### config.mk
export PLATFORM = asap7
export DESIGN_NAME = uart_8n1_receiver
export DESIGN_NICKNAME = d
export VERILOG_FILES = /design/src/rtl/uart_8n1_pkg.sv /design/src/rtl/uart_sync_ff.sv /design/src/rtl/uart_8n1_receiver.sv
export SDC_FILE = /design/constraint.sdc
export NUM_CORES = 1
export LEC_CHECK = 0
export ABC_AREA = 1
export BUFFER_PORTS_ARGS = -buffer_cell BUFx2_ASAP7_75t_R
export CAP_MARGIN = 0
export CORE_MARGIN = 1.5
export CORE_UTILIZATION = 52
export CORNER = TC
export DETAILED_ROUTE_END_ITERATION = 8
export PLACE_DENSITY = 0.76
export SKIP_CTS_REPAIR_TIMING = 1
export SYNTH_ARGS = -nofsm -noshare
export SYNTH_HDL_FRONTEND = slang
export SYNTH_SLANG_ARGS = --single-unit
export TNS_END_PERCENT = 100
### constraint.sdc
# times in ps, capacitances in fF
create_clock -name clk_baud_16x -period 245 [get_ports clk_baud_16x]
set_clock_uncertainty 20 [all_clocks]
set_input_delay 12.25 -clock clk_baud_16x [delete_from_list [all_inputs] [get_ports clk_baud_16x]]
set_output_delay 12.25 -clock clk_baud_16x [all_outputs]
set_load 0.5 [all_outputs]
### src/rtl/uart_8n1_pkg.sv
// Shared types and constants for the 8N1 UART receiver.
package uart_8n1_pkg;

  // Receiver frame-tracking states
  typedef enum logic [2:0] {
    IDLE,
    START,
    DATA,
    STOP,
    BREAK
  } rx_state_e;

  localparam int         OVERSAMPLE = 16;
  localparam logic [3:0] SAMPLE_MID = 4'd7;
  localparam logic [3:0] SAMPLE_END = 4'(OVERSAMPLE - 1);
  localparam int         DATA_BITS  = 8;

  // Two-of-three vote; filters single-sample noise on the line
  function automatic logic majority3(input logic [2:0] v);
    return (v[0] & v[1]) | (v[0] & v[2]) | (v[1] & v[2]);
  endfunction

endpackage

### src/rtl/uart_sync_ff.sv
// Multi-flop synchronizer for an asynchronous input; flops reset to 1 so an
// idle-high line does not look like a falling edge after reset.
module uart_sync_ff #(
  parameter int STAGES = 2
) (
  input  logic clk,
  input  logic reset,
  input  logic d,
  output logic q
);

  logic [STAGES-1:0] sync_reg;

  // Shift the raw input through the synchronizer chain
  always_ff @(posedge clk or posedge reset) begin
    if (reset) begin
      sync_reg <= '1;
    end else begin
      sync_reg <= {sync_reg[STAGES-2:0], d};
    end
  end

  assign q = sync_reg[STAGES-1];

endmodule

### src/rtl/uart_8n1_receiver.sv
// 8N1 UART receiver clocked at 16x the baud rate. The start bit is validated
// at mid-bit, data and stop bits are sampled one bit-time apart using a
// majority-voted copy of the synchronized line.
module uart_8n1_receiver
  import uart_8n1_pkg::*;
#(
  parameter int SYNC_STAGES = 2  // must be at least 2
) (
  input  logic       clk_baud_16x,
  input  logic       reset,
  input  logic       rx,
  output logic [7:0] recv_data,
  output logic       recv_avail,
  input  logic       recv_read,
  output logic       recv_overrun,
  output logic       recv_frame_error,
  output logic       recv_busy
);

  localparam logic [2:0] LAST_BIT = 3'(DATA_BITS - 1);

  logic                 rx_sync;
  logic [2:0]           hist_reg;
  logic                 rx_vote;

  rx_state_e            state_reg, state_next;
  logic [3:0]           tick_reg, tick_next;
  logic [2:0]           bit_idx_reg, bit_idx_next;
  logic [DATA_BITS-1:0] data_sr_reg, data_sr_next;
  logic                 byte_done;
  logic                 frame_err;

  uart_sync_ff #(
    .STAGES(SYNC_STAGES)
  ) u_sync (
    .clk  (clk_baud_16x),
    .reset(reset),
    .d    (rx),
    .q    (rx_sync)
  );

  // Keep the last three synchronized samples for the majority vote
  always_ff @(posedge clk_baud_16x or posedge reset) begin
    if (reset) begin
      hist_reg <= 3'b111;
    end else begin
      hist_reg <= {hist_reg[1:0], rx_sync};
    end
  end

  assign rx_vote = majority3(hist_reg);

  // FSM state, bit-time counter, bit index and shift register
  always_ff @(posedge clk_baud_16x or posedge reset) begin
    if (reset) begin
      state_reg   <= IDLE;
      tick_reg    <= 4'd0;
      bit_idx_reg <= 3'd0;
      data_sr_reg <= '0;
    end else begin
      state_reg   <= state_next;
      tick_reg    <= tick_next;
      bit_idx_reg <= bit_idx_next;
      data_sr_reg <= data_sr_next;
    end
  end

  // Next-state logic; the counter free-runs (and wraps) outside IDLE
  always_comb begin
    state_next   = state_reg;
    tick_next    = tick_reg + 4'd1;
    bit_idx_next = bit_idx_reg;
    data_sr_next = data_sr_reg;
    byte_done    = 1'b0;
    frame_err    = 1'b0;

    unique case (state_reg)
      IDLE: begin
        tick_next = 4'd0;
        if (!rx_sync) begin
          state_next = START;
        end
      end

      START: begin
        if (tick_reg == SAMPLE_MID) begin
          if (!rx_vote) begin
            state_next   = DATA;
            tick_next    = 4'd0;
            bit_idx_next = 3'd0;
          end else begin
            // Line went back high before mid-bit: treat as a glitch
            state_next = IDLE;
          end
        end
      end

      DATA: begin
        if (tick_reg == SAMPLE_END) begin
          data_sr_next = {rx_vote, data_sr_reg[DATA_BITS-1:1]};
          bit_idx_next = bit_idx_reg + 3'd1;
          if (bit_idx_reg == LAST_BIT) begin
            state_next = STOP;
          end
        end
      end

      STOP: begin
        if (tick_reg == SAMPLE_END) begin
          if (rx_vote) begin
            byte_done  = 1'b1;
            state_next = IDLE;
          end else begin
            frame_err  = 1'b1;
            state_next = BREAK;
          end
        end
      end

      BREAK: begin
        // Wait for the line to recover so a held-low line is not a start bit
        if (rx_sync) begin
          state_next = IDLE;
        end
      end

      default: begin
        state_next = IDLE;
      end
    endcase
  end

  // Consumer-facing holding register, availability and overrun tracking
  always_ff @(posedge clk_baud_16x or posedge reset) begin
    if (reset) begin
      recv_data        <= 8'h00;
      recv_avail       <= 1'b0;
      recv_overrun     <= 1'b0;
      recv_frame_error <= 1'b0;
    end else begin
      recv_frame_error <= frame_err;
      if (byte_done) begin
        recv_data  <= data_sr_reg;
        recv_avail <= 1'b1;
        // A read in the same cycle consumes the old byte, so no overrun
        if (recv_avail) begin
          recv_overrun <= ~recv_read;
        end
      end else if (recv_read && recv_avail) begin
        recv_avail   <= 1'b0;
        recv_overrun <= 1'b0;
      end
    end
  end

  assign recv_busy = (state_reg != IDLE);

endmodule
### asap7_excerpts/config.mk
# Excerpt of asap7/config.mk
# A value set with ?= is a default, which the design's own settings replace.
export DONT_USE_CELLS          = *x1p*_ASAP7* *xp*_ASAP7*
export DONT_USE_CELLS          += SDF* ICG*
export IO_PLACER_H             ?= M4
export IO_PLACER_V             ?= M5
export PLACE_DENSITY ?= 0.60
export MIN_ROUTING_LAYER       ?= M2
export MIN_CLK_ROUTING_LAYER   ?= M4
export MAX_ROUTING_LAYER       ?= M7
### asap7_excerpts/tech.lef
# Excerpt of asap7/lef/asap7_tech_1x_201209.lef
LAYER M2
  TYPE ROUTING ;
  DIRECTION HORIZONTAL ;
  WIDTH 0.018 ;
  PITCH 0.045 0.036 ;
END M2
LAYER M3
  TYPE ROUTING ;
  DIRECTION VERTICAL ;
  PITCH 0.036 ;
  WIDTH 0.018 ;
END M3
LAYER M4
  TYPE ROUTING ;
  DIRECTION HORIZONTAL ;
  PITCH 0.048 ;
  WIDTH 0.024 ;
END M4
LAYER M5
  TYPE ROUTING ;
  DIRECTION VERTICAL ;
  PITCH 0.048 ;
  WIDTH 0.024 ;
END M5
LAYER M6
  TYPE ROUTING ;
  DIRECTION HORIZONTAL ;
  PITCH 0.064 ;
  WIDTH 0.032 ;
END M6
LAYER M7
  TYPE ROUTING ;
  DIRECTION VERTICAL ;
  PITCH 0.064 ;
  WIDTH 0.032 ;
  TYPE ROUTING ;
  DIRECTION VERTICAL ;
END M7
# Excerpt of asap7/lef/asap7sc7p5t_28_R_1x_220121a.lef
SITE asap7sc7p5t
  CLASS CORE ;
  SIZE 0.054 BY 0.270 ;
END asap7sc7p5t
### asap7_excerpts/setRC.tcl
# Excerpt of asap7/setRC.tcl
# kohm/um and fF/um, for estimates until the routed wires are extracted.
set_layer_rc -layer M2 -resistance 4.62311E-02 -capacitance 1.84542E-01
set_layer_rc -layer M3 -resistance 3.63251E-02 -capacitance 1.53955E-01
set_layer_rc -layer M4 -resistance 2.03083E-02 -capacitance 1.89434E-01
set_layer_rc -layer M5 -resistance 1.93005E-02 -capacitance 1.71593E-01
set_layer_rc -layer M6 -resistance 1.18619E-02 -capacitance 1.76146E-01
set_layer_rc -layer M7 -resistance 1.25311E-02 -capacitance 1.47030E-01
set_wire_rc -signal -resistance 3.23151E-02 -capacitance 1.73323E-01
set_wire_rc -clock -resistance 5.13971E-02 -capacitance 1.44549E-01
### asap7_excerpts/cells.lib
/* An excerpt, not the whole library; the values are those that the flow read. It holds, for a
   selection of cell families, the type with the most total area after synthesis (run 1). Some cells
   of the worst setup path after synthesis (run 1) are included. Delay tables are given for some
   arcs of that path, cut to the rows and columns near its slews and loads. Where several tables fit
   an arc's edges, the slowest sets its delay; tables that set no delay on this path are left out.
   Units and nominal conditions, the same in each file, are given once. Everything else is left out.
   */
/* asap7/lib/NLDM/asap7sc7p5t_INVBUF_RVT_TT_nldm_220122.lib.gz */
library (asap7sc7p5t_INVBUF_RVT_TT_nldm_211120) {
  delay_model : table_lookup;
  capacitive_load_unit (1,ff);
  leakage_power_unit : "1pW";
  time_unit : "1ps";
  voltage_unit : "1V";
  nom_temperature : 25;
  nom_voltage : 0.7;
  operating_conditions (PVT_0P7V_25C) {
    process : 1;
    temperature : 25;
    voltage : 0.7;
  }
  lu_table_template (delay_template_7x7_x1) {
    variable_1 : input_net_transition;
    variable_2 : total_output_net_capacitance;
  }
  cell (BUFx6f_ASAP7_75t_R) {
    area : 0.1458;
    pin (Y) {
      direction : output;
      function : "A";
      timing () {
        related_pin : "A";
        timing_sense : positive_unate;
        timing_type : combinational;
        cell_fall (delay_template_7x7_x1) {
          index_1 ("20, 40, 80");
          index_2 ("2.88, 5.76, 11.52, 23.04");
          values ( \
            "21.2604, 23.4789, 27.2467, 33.9522", \
            "27.2737, 29.6023, 33.501, 40.2615", \
            "35.5785, 38.1133, 42.1747, 49.1103" \
          );
        }
      }
    }
    pin (A) {
      direction : input;
      capacitance : 1.20287;
      rise_capacitance : 1.20169;
      fall_capacitance : 1.20287;
    }
  }
  cell (INVx1_ASAP7_75t_R) {
    area : 0.04374;
    leakage_power () {
      value : 51.1588;
    }
    pin (Y) {
      direction : output;
      function : "!A";
    }
    pin (A) {
      direction : input;
      capacitance : 0.619928;
      rise_capacitance : 0.619928;
      fall_capacitance : 0.619647;
    }
  }
}
/* asap7/lib/NLDM/asap7sc7p5t_OA_RVT_TT_nldm_211120.lib.gz */
library (asap7sc7p5t_OA_RVT_TT_nldm_211120) {
  lu_table_template (delay_template_7x7_x1) {
    variable_1 : input_net_transition;
    variable_2 : total_output_net_capacitance;
  }
  cell (OA21x2_ASAP7_75t_R) {
    area : 0.10206;
    pin (Y) {
      direction : output;
      function : "(A1 * B) + (A2 * B)";
      timing () {
        related_pin : "B";
        timing_sense : positive_unate;
        timing_type : combinational;
        when : "(A1 * !A2)";
        cell_rise (delay_template_7x7_x1) {
          index_1 ("10, 20, 40");
          index_2 ("1.44, 2.88, 5.76");
          values ( \
            "22.9436, 26.6196, 33.0126", \
            "25.2324, 28.9025, 35.2839", \
            "29.2952, 33.0099, 39.4472" \
          );
        }
      }
    }
    pin (A1) {
      direction : input;
      capacitance : 0.554684;
      rise_capacitance : 0.547145;
      fall_capacitance : 0.554684;
    }
    pin (A2) {
      direction : input;
      capacitance : 0.584891;
      rise_capacitance : 0.583924;
      fall_capacitance : 0.584891;
    }
    pin (B) {
      direction : input;
      capacitance : 0.572654;
      rise_capacitance : 0.572654;
      fall_capacitance : 0.565111;
    }
  }
  cell (OAI21x1_ASAP7_75t_R) {
    area : 0.11664;
    leakage_power () {
      value : 140.085;
    }
    pin (Y) {
      direction : output;
      function : "(!A1 * !A2) + (!B)";
    }
    pin (A1) {
      direction : input;
      capacitance : 1.1124;
      rise_capacitance : 1.1124;
      fall_capacitance : 1.09705;
    }
    pin (A2) {
      direction : input;
      capacitance : 0.952497;
      rise_capacitance : 0.952497;
      fall_capacitance : 0.952422;
    }
    pin (B) {
      direction : input;
      capacitance : 1.25069;
      rise_capacitance : 1.24855;
      fall_capacitance : 1.25069;
    }
  }
}
/* asap7/lib/NLDM/asap7sc7p5t_SEQ_RVT_TT_nldm_220123.lib */
library (asap7sc7p5t_SEQ_RVT_TT_nldm_220123) {
  lu_table_template (delay_template_7x7) {
    variable_1 : input_net_transition;
    variable_2 : total_output_net_capacitance;
  }
  cell (DFFASRHQNx1_ASAP7_75t_R) {
    area : 0.37908;
    leakage_power () {
      value : 288.555;
    }
    pin (QN) {
      direction : output;
      function : "IQN";
      timing () {
        related_pin : "CLK";
        timing_sense : non_unate;
        timing_type : rising_edge;
        cell_fall (delay_template_7x7) {
          index_1 ("5, 10");
          index_2 ("2.88, 5.76");
          values ( \
            "67.2161, 80.6453", \
            "68.9454, 82.3745" \
          );
        }
      }
    }
    pin (CLK) {
      direction : input;
      capacitance : 0.462899;
      rise_capacitance : 0.462899;
      fall_capacitance : 0.461096;
    }
    pin (D) {
      direction : input;
      capacitance : 0.561679;
      rise_capacitance : 0.561679;
      fall_capacitance : 0.558755;
    }
    pin (RESETN) {
      direction : input;
      capacitance : 0.73979;
      rise_capacitance : 0.73979;
      fall_capacitance : 0.737324;
    }
    pin (SETN) {
      direction : input;
      capacitance : 1.07945;
      rise_capacitance : 1.07724;
      fall_capacitance : 1.07945;
    }
    ff (IQN,IQNN) {
      clear : "!SETN";
      clocked_on : "CLK";
      next_state : "!D";
      preset : "!RESETN";
    }
  }
}
/* asap7/lib/NLDM/asap7sc7p5t_SIMPLE_RVT_TT_nldm_211120.lib.gz */
library (asap7sc7p5t_SIMPLE_RVT_TT_nldm_211120) {
  lu_table_template (delay_template_7x7_x1) {
    variable_1 : input_net_transition;
    variable_2 : total_output_net_capacitance;
  }
  cell (NAND2x1_ASAP7_75t_R) {
    area : 0.08748;
    leakage_power () {
      value : 91.2355;
    }
    pin (Y) {
      direction : output;
      function : "(!A) + (!B)";
      timing () {
        related_pin : "B";
        timing_sense : negative_unate;
        timing_type : combinational;
        cell_fall (delay_template_7x7_x1) {
          index_1 ("10, 20, 40");
          index_2 ("2.88, 5.76");
          values ( \
            "14.4145, 22.6994", \
            "17.7457, 25.9856", \
            "23.1671, 32.7547" \
          );
        }
      }
    }
    pin (A) {
      direction : input;
      capacitance : 0.990183;
      rise_capacitance : 0.990183;
      fall_capacitance : 0.953971;
    }
    pin (B) {
      direction : input;
      capacitance : 0.990331;
      rise_capacitance : 0.988843;
      fall_capacitance : 0.990331;
    }
  }
  cell (NAND2x2_ASAP7_75t_R) {
    area : 0.1458;
    pin (Y) {
      direction : output;
      function : "(!A) + (!B)";
      timing () {
        related_pin : "B";
        timing_sense : negative_unate;
        timing_type : combinational;
        cell_fall (delay_template_7x7_x1) {
          index_1 ("20, 40");
          index_2 ("5.76, 11.52");
          values ( \
            "17.8812, 26.0806", \
            "23.338, 32.9277" \
          );
        }
      }
    }
    pin (A) {
      direction : input;
      capacitance : 1.92205;
      rise_capacitance : 1.92205;
      fall_capacitance : 1.84754;
    }
    pin (B) {
      direction : input;
      capacitance : 2.03952;
      rise_capacitance : 2.03814;
      fall_capacitance : 2.03952;
    }
  }
  cell (NOR2x2_ASAP7_75t_R) {
    area : 0.1458;
    pin (Y) {
      direction : output;
      function : "(!A * !B)";
      timing () {
        related_pin : "B";
        timing_sense : negative_unate;
        timing_type : combinational;
        cell_rise (delay_template_7x7_x1) {
          index_1 ("20, 40");
          index_2 ("5.76, 11.52, 23.04");
          values ( \
            "21.7877, 33.1574, 55.6265", \
            "27.949, 39.6375, 62.1807" \
          );
        }
      }
    }
    pin (A) {
      direction : input;
      capacitance : 1.93079;
      rise_capacitance : 1.86264;
      fall_capacitance : 1.93079;
    }
    pin (B) {
      direction : input;
      capacitance : 2.05083;
      rise_capacitance : 2.05083;
      fall_capacitance : 2.04352;
    }
  }
}
**The excerpt's cells in the synthesized netlist (run 1)**

Instances and area:

| cell | number | total area (sq um) |
|---|---|---|
| DFFASRHQNx1 | 34 | 12.889 |
| OAI21x1 | 21 | 2.449 |
| NAND2x1 | 25 | 2.187 |
| INVx1 | 30 | 1.312 |
| OA21x2 | 6 | 0.612 |
| BUFx6f | 3 | 0.437 |
| NAND2x2 | 3 | 0.437 |
| NOR2x2 | 1 | 0.146 |
| types not in the excerpt (16) | 53 | 5.832 |
| total | 176 | 26.302 |

**Slew, load and delay along the worst setup path after synthesis (run 1)**

OpenSTA, ideal clock, no wires.

- Path kind: register to register
- Launch clock arrival: 0.0 ps

Arc by arc:

| cell | pins | transitions | input slew (ps) | load capacitance (fF) | arc delay (ps) | output arrival (ps) |
|---|---|---|---|---|---|---|
| DFFASRHQNx1 | CLK to QN | rise to fall | 0.0 | 3.25 | 67.2 | 67.2 |
| NOR2x1 | A to Y | fall to rise | 40.5 | 2.87 | 27.4 | 94.6 |
| NAND2x1 | B to Y | rise to fall | 34.7 | 3.00 | 22.1 | 116.8 |
| NOR2x2 | B to Y | fall to rise | 27.2 | 6.52 | 25.5 | 142.3 |
| NAND2x2 | B to Y | rise to fall | 37.7 | 5.76 | 22.7 | 165.0 |
| BUFx6f | A to Y | fall to fall | 27.6 | 7.50 | 26.9 | 191.9 |
| NAND2x1 | B to Y | fall to rise | 13.7 | 0.57 | 10.7 | 202.6 |
| OA21x2 | B to Y | rise to rise | 19.8 | 0.56 | 22.9 | 225.5 |

- Arrival time: 225.5 ps
- Required time: 206.2 ps
- Slack: -19.3 ps

==> results.yml, run 1 <==
layout:
  fin_nets: 287
  ff_latch_area_sq_um: 12.9
  final_cell_count_no_fill: 333
  antenna_cells: 0
  nFillCells: 219
  synthToLayoutAreaGrowth_pct: 36.3
  drive_above_1_share: 0.385
  multiInputGateArea_sq_um: 12.0
hold_path:
  hold_class: "input pin to asynchronous set/reset pin"
clock_network:
  clk_latency_ps: 52
  clk_path_buf_depth: 2
  cts_tree: "done"
  root_buffer: "BUFx2"
  clkTransAtPathRegs_ps: 33
  htreeDepth: 2
  cts_inserted_buffers: 5
  cts.sinks: 34
synthesis:
  synth_comb_area_leader: "simple AND/OR/NAND/NOR gates"
  synth_top_area_share: 0.490
  yosys_warnings: 1
  ys_seq_elements: 34
  synth_commonest_cells: "DFFASRHQNx1 (34), INVx1 (30), NAND2x1 (25)"
  yosysSeqAreaShare: 0.490
  synth_area_leaders: "DFFASRHQNx1 (49%), OAI21x1 (9.3%), NAND2x1 (8.3%)"
  ys.flop_type: "DFFASRHQNx1"
  postSynthCellCount: 176
  synth_most_common_cell: "DFFASRHQNx1"
  syn-cell-area_sq_um: 26.3
  syn_avg_cell_area_sq_um: 0.149
  synth-simple-area-share: 0.242
  synth-async-reset-ratio: 1.00
  synthAdderAreaFrac: 0.00499
  yosysTopAreaCell: "DFFASRHQNx1"
  synth_compound_area_frac: 0.175
  synth_cell_types: 24
  synth_xor_area_frac: 0.0122
floorplan:
  die_w_um: 10.1
  die-area_sq_um: 102
  initial_utilization: 0.551
  rows: 25
  fp.dieH_um: 10.1
  ios: 16
  core_sq_um: 47.7
routing:
  vias_per_cell: 5.38
  drc: 0
  drt_iter0_drc: 14
  first_pass_iters: 2
  ant_nets: 0
  routedWlPerCell_um: 1.33
  vias: 1790
  finalWirelength_um: 444
placed_design:
  dp_slack_ps: -24.2
  gp_congestion: 0.511
  hpwl_um: 321
  place_inst: 304
  numPortBuffers: 15
setup_path:
  r2r_cells: 8
  critPathKind: "register to register"
  required_ps: 257
  reg2reg_from: "state_reg[2]"
  rrSetupSlack_ps: -16
  cp_data_arrival_time_ps: 274
  end_kind: "register"
  crit_fanout: 7
  setup.worst_path.start_class: "register"
  reg2reg_to: "data_sr_reg[6]"
status:
  violations: "negative setup slack"
  status: "finished, violations left"
sta:
  drv_slew: 0
  setup_viol: 26
  max_freq_mhz: 3830
  tightest_slew_ps: 65.4
  slew_headroom: 0.796
  final_hold_viol_count: 0
  finalCritPeriodShare: 1.07
  fin_ws_ps: -16.3
  rsz0062_at_grt: "yes"
  min_period_ps: 261
pwr:
  ir_worst_vdd_mv: 4.33
  p_leak_uw: 0.0279
  p_per_area_nw_per_um2: 14900
job:
  cap_viol_max_count: 0
global_route:
  grt_pass1_vias: 1652
  grt_first_pass_wirelength_um: 702
  grtUsageTotal: 0.0535
  grt_max_degree: 35
  overflow: 0
-- where the power goes --
part / switching, uW / internal, uW
logic: 167 / 141
registers: 11.3 / 125
clock network: 54.1 / 36.1
-- critical path, stage by stage, from the launching register on --
cell	delay, ps
DFFASRHQNx1	67
BUFx3	28
AND2x4	23
NAND2x2	15
INVx4	14
BUFx6f	18
NAND2x2	15
BUFx3	28
OAI21x1	12
-- layout by cell type (no fill, tap or decap), types with 4 or more instances in the layout --
| cell | n |
|---|---|
| BUFx3 | 37 |
| DFFASRHQNx1 | 34 |
| TIEHIx1 | 34 |
| BUFx2 | 30 |
| INVx1 | 29 |
| NAND2x1 | 25 |
| OAI21x1 | 21 |
| NOR2x1 | 14 |
| AND2x2 | 8 |
| OA21x2 | 6 |
| NAND2x2 | 5 |
| NAND3x1 | 5 |
| BUFx6f | 5 |
| AOI21x1 | 4 |
-- per-stage QoR --
step	instance area, sq um	power, uW	utilization	hold slack, ps	setup TNS [ps]
after floorplan	27.8	330	-	-18.1	-245
after global placement	32.9	410	0.689	-2.17	-325
after detailed placement	32.9	412	0.689	-2.15	-412
after CTS	33.5	500	0.701	-63.3	-491
after global routing	35.9	555	0.751	4.82	-500
final	35.9	534	0.751	5.34	-297
-- metal layers --
| layer | global-route usage | vias to the layer above | wire, um |
|---|---|---|---|
| M1 | - | 722 | - |
| M2 | 0.112 | 986 | 165 |
| M3 | 0.111 | 64 | 243 |
| M4 | 0.0234 | 18 | 24 |
| M5 | 0.0142 | 0 | 10 |
| M6 | 0 | 0 | 0 |
| M7 | 0 | - | 0 |
-- cells by family (layout without fill, tap and decap cells) --
logic type,after synthesis,after routing
xor+xnor,2,2
fa+ha+maj,1,1
simple gates,62,64
flops,34,34
compound gates,40,40
other cells,1,34
buf+inv,36,108
-- layout make-up --
cell class / instances / share of cell area
inverters: 33 / 0.0427
well taps: 50 / 0.0407
multi-input cells: 107 / 0.334
repair buffers: 68 / 0.165
flip-flops and latches: 34 / 0.359
clock buffers: 6 / 0.0150
tie cells: 34 / 0.0415
clock inverters: 1 / 0.00203
-- worst max-delay path by stage --
stage	endpoint	from	cells after the start	slack [ps]
global route	recv_data[6]	tick_reg[1]	6	-24
floorplan	data_sr_reg[2]	tick_reg[0]	6	-17
finish	data_sr_reg[6]	state_reg[2]	8	-16
CTS	recv_data[6]	tick_reg[1]	6	-29
global placement	recv_data[6]	tick_reg[1]	6	-19
detailed placement	recv_data[6]	tick_reg[1]	6	-24
No activity file was read; power rests on OpenSTA's default activity.
==> inputs of run 2 (changes only) <==
Settings changed: CORE_MARGIN 1.5 to default, TNS_END_PERCENT 100 to default.
==> results.yml, run 2 (synthesis gave the netlist of run 1 again) <==
sta:
  setup_viol: 25
  max_freq_mhz: 3810
  fin_ws_ps: -17.6
  setup_tns_ps: -312
  finalCritPeriodShare: 1.07
  slew_headroom: 0.743
  tightest_slew_ps: 82.3
  rsz0062_at_grt: "yes"
  final_hold_viol_count: 0
  min_period_ps: 263
  drv_slew: 0
setup_path:
  max_stage_delay_ps: 70
  cpMostUsedCell: "NAND2x2"
  cpLargestDelayFamily: "simple AND/OR/NAND/NOR gates"
  end_kind: "register"
  required_ps: 262
  crit_fanout: 7
  critPathKind: "register to register"
  crit_buf_inv: 2
  cp_slowest_cell: "DFFASRHQNx1"
  setup.worst_path.start_class: "register"
  crit_chain: "BUFx3 -> AND2x4 -> NAND2x2 -> INVx4 -> NAND2x2 -> OA21x2"
  rrSetupSlack_ps: -18
  cp_data_arrival_time_ps: 279
layout:
  final_common_cell: "BUFx3"
  post-route-util: 0.734
  final_cell_count_no_fill: 339
  antenna_cells: 0
  postLayoutCellArea_sq_um: 36.4
  synthToLayoutAreaGrowth_pct: 38.5
  mostFrequentLayoutCells: "BUFx3 (40), DFFASRHQNx1 (34), TIEHIx1 (34), BUFx2 (31), INVx1 (29)"
  fin_nets: 290
  drive_above_1_share: 0.404
clock_network:
  cts_inserted_buffers: 5
  clk_path_buf_depth: 2
  cts.sinks: 34
  clk_latency_ps: 53
  root_buffer: "BUFx2"
  clkTransAtPathRegs_ps: 32
  htreeDepth: 2
  cts_tree: "done"
placed_design:
  place_area_sq_um: 33.1
  hpwl_um: 305
  place_inst: 308
  gp_congestion: 0.498
  dp_slack_ps: -21.3
  numPortBuffers: 15
pwr:
  ir_worst_vdd_mv: 4.08
  p_per_area_nw_per_um2: 15200
  p_leak_uw: 0.0287
job:
  cap_viol_max_count: 0
global_route:
  grtUsageTotal: 0.0649
  grt_max_degree: 18
  grt_pass1_vias: 1548
  overflow: 0
  grt_first_pass_wirelength_um: 661
hold_path:
  hold_class: "input pin to register"
routing:
  drc: 0
  drt_iter0_drc: 22
  vias_per_cell: 5.29
  ant_nets: 0
  vias: 1795
  routedWlPerCell_um: 1.31
  finalWirelength_um: 443
  first_pass_iters: 3
floorplan:
  fp.dieH_um: 9.11
  rows: 26
  initial_utilization: 0.530
  ios: 16
  core_sq_um: 49.7
  die_w_um: 9.11
  die-area_sq_um: 83.0
status:
  status: "finished, violations left"
  violations: "negative setup slack"
[run 2: worst paths after layout]
check	from	endpoint	cells after the start
setup / recovery	state_reg[2]	data_sr_reg[2]	6
min in group asynchronous	reset	u_sync.sync_reg[0]	5
hold / removal	rx	u_sync.sync_reg[0]	5
hold reg to reg	u_sync.sync_reg[0]	u_sync.sync_reg[1]	1
setup reg to reg	state_reg[2]	data_sr_reg[2]	6
max in group asynchronous	reset	data_sr_reg[6]	6
[run 2: cell type report]
cell class	instances	area [sq um]
multi-input cells	107	12.2
well taps	52	1.52
inverters	33	1.53
repair buffers	71	6.12
fillers	260	13.2
flip-flops and latches	34	12.9
clock inverters	2	0.146
tie cells	34	1.49
clock buffers	6	0.539
[run 2: layer usage]
layer,wire (um),up-vias,GRT usage
M2,170,979,0.150
M6,0,0,0
M4,32,12,0.0257
M1,-,729,-
M7,0,-,0
M3,228,75,0.122
M5,11,0,0.0215
[run 2: report_power, final]
group	switching [uW]	internal, uW
Combinational	173	148
Clock	56.9	37.7
Sequential	11.8	125
[run 2: worst reg2reg max path, stage by stage, from the launching register on]
cell	delay [ps]
DFFASRHQNx1	70
BUFx3	33
AND2x4	27
NAND2x2	21
INVx4	18
NAND2x2	27
OA21x2	30
[run 2: per-stage QoR]
stage / power [uW] / hold WS (ps)
after floorplan: 330 / -18.1
after global placement: 410 / -2.20
after detailed placement: 411 / -2.16
after CTS: 504 / -66.1
after global routing: 572 / 0.0246
final: 553 / 2.79
==> inputs of run 3 (changes only) <==
Settings changed: ABC_AREA 1 to default, PLACE_DENSITY 0.76 to 0.77.
==> results.yml, run 3 <==
sta:
  tightest_slew_ps: 70.0
  setup_tns_ps: -219
  final_hold_viol_count: 0
  max_freq_mhz: 3850
  min_period_ps: 260
  setup_viol: 24
  slew_headroom: 0.781
  rsz0062_at_grt: "yes"
  finalCritPeriodShare: 1.06
  drv_slew: 0
  fin_ws_ps: -15.0
setup_path:
  end_kind: "register"
  critPathKind: "register to register"
  cp_slowest_cell: "DFFASRHQNx1"
  setup.worst_path.start_class: "register"
  crit_chain: "OR4x1 -> OR5x2 -> AND2x2 -> AOI21x1"
  cpLargestDelayFamily: "simple AND/OR/NAND/NOR gates"
  cp_data_arrival_time_ps: 273
  max_stage_delay_ps: 68
  crit_fanout: 5
  required_ps: 258
  crit_buf_inv: 0
global_route:
  grt_pass1_vias: 1610
  grtUsageTotal: 0.0720
  grt_first_pass_wirelength_um: 721
  grt_max_degree: 22
  overflow: 0
clock_network:
  htreeDepth: 2
  clk_latency_ps: 52
  cts_tree: "done"
  clkTransAtPathRegs_ps: 32
  cts.sinks: 34
  root_buffer: "BUFx2"
  cts_inserted_buffers: 5
  clk_path_buf_depth: 2
synthesis:
  synth_top_area_share: 0.531
  synth_commonest_cells: "DFFASRHQNx1 (34), INVx1 (23), AND2x2 (20)"
  synth_compound_area_frac: 0.163
  yosysTopAreaCell: "DFFASRHQNx1"
  postSynthCellCount: 154
  ys_seq_elements: 34
  syn_avg_cell_area_sq_um: 0.158
  syn-cell-area_sq_um: 24.3
  yosysSeqAreaShare: 0.531
  synth_most_common_cell: "DFFASRHQNx1"
  synth_xor_area_frac: 0.0132
  synth_comb_area_leader: "simple AND/OR/NAND/NOR gates"
  synth-async-reset-ratio: 1.00
  synthAdderAreaFrac: 0.00541
  yosys_warnings: 1
  ys.flop_type: "DFFASRHQNx1"
  synth-simple-area-share: 0.216
  synth_area_leaders: "DFFASRHQNx1 (53%), AOI21x1 (8.2%), AND2x2 (7.2%)"
  synth_cell_types: 31
routing:
  finalWirelength_um: 454
  vias: 1770
  first_pass_iters: 2
  drt_iter0_drc: 25
  ant_nets: 0
  wl_m3_um: 249
  wl_m4_um: 42
  routedWlPerCell_um: 1.53
  wl_m2_um: 157
  vias_per_cell: 5.98
  drc: 0
layout:
  ff_latch_area_sq_um: 12.9
  synthToLayoutAreaGrowth_pct: 33.4
  antenna_cells: 0
  drive_above_1_share: 0.415
  fin_nets: 249
  multiInputGateArea_sq_um: 9.84
  mostFrequentLayoutCells: "DFFASRHQNx1 (34), TIEHIx1 (34), BUFx2 (31), BUFx3 (28)"
  nFillCells: 224
pwr:
  p_leak_uw: 0.0256
  totalPowerFinal_uw: 540
  ir_worst_vdd_mv: 3.51
  p_per_area_nw_per_um2: 16700
placed_design:
  hpwl_um: 337
  numPortBuffers: 15
  gp_congestion: 0.529
floorplan:
  rows: 25
  die-area_sq_um: 78.0
  core_sq_um: 45.9
  ios: 16
  fp.dieH_um: 8.83
  initial_utilization: 0.528
  die_w_um: 8.83
status:
  violations: "negative setup slack"
  status: "finished, violations left"
hold_path:
  hold_class: "input pin to asynchronous set/reset pin"
job:
  cap_viol_max_count: 0
run 3: changes by cell type after synthesis, moves of 5 or more:
cell and delta:
AOI21x1 +13, NAND2x1 -22, AND3x1 +5, INVx1 -7, OAI21x1 -18, AND2x2 +12
NOR2x1 -12
run 3: path summary, 6_finish.rpt:
| check | cells after the start | endpoint | slack [ps] | startpoint |
|---|---|---|---|---|
| worst max-delay path | 4 | recv_data[0] | -15 | tick_reg[1] |
| worst min-delay path | 6 | state_reg[1] | 8 | reset |
| worst max register to register | 4 | recv_data[0] | -15 | tick_reg[1] |
| worst min register to register | 1 | u_sync.sync_reg[1] | 25 | u_sync.sync_reg[0] |
| max in group asynchronous | 6 | hist_reg[0] | 143 | reset |
| min in group clk_baud_16x | 6 | recv_avail | 10 | recv_read |
run 3: layout make-up:
type	count	area share
clock buffers	7	0.0239
multi-input cells	90	0.304
well taps	50	0.0451
flip-flops and latches	34	0.398
repair buffers	57	0.148
tie cells	34	0.0460
clock inverters	1	0.00225
inverters	23	0.0324
run 3: stage by stage:
stage	setup slack, ps	area (sq um)	instances	hold WS, ps	util
after global routing	-21.6	32.4	296	7.47	0.704
after floorplan	-29.8	25.9	187	-18.1	-
final	-15.0	32.4	296	8.12	0.704
after global placement	-16.5	30.0	270	-1.96	0.653
after CTS	-27.5	30.8	278	-63.9	0.671
after detailed placement	-21.0	30.0	270	-1.92	0.653
run 3: per-layer routing:
layer / up-vias / global-route usage / share of wire
M7: - / 0 / 0
M6: 0 / 0 / 0
M5: 0 / 0.0128 / 0.0088
M4: 11 / 0.0304 / 0.093
M3: 109 / 0.154 / 0.55
M2: 982 / 0.151 / 0.35
M1: 668 / - / -
run 3: cell families after synthesis:
group	count (synthesis)
adder cells (fa/ha/maj)	1
XOR/XNOR	2
buffers and inverters	30
other	1
flip-flops	34
AND/OR/NAND/NOR	53
AO/OA/AOI/OAI	33
run 3: report_power, final:
part,internal [uW],switching [uW]
Sequential,145,22.7
Clock,56.5,55.6
Combinational,140,120
Total,342,198
run 3: worst reg2reg max path, stage delays in order, from the launching register on:
cell	delay [ps]
DFFASRHQNx1	68
OR4x1	51
OR5x2	64
AND2x2	27
AOI21x1	12
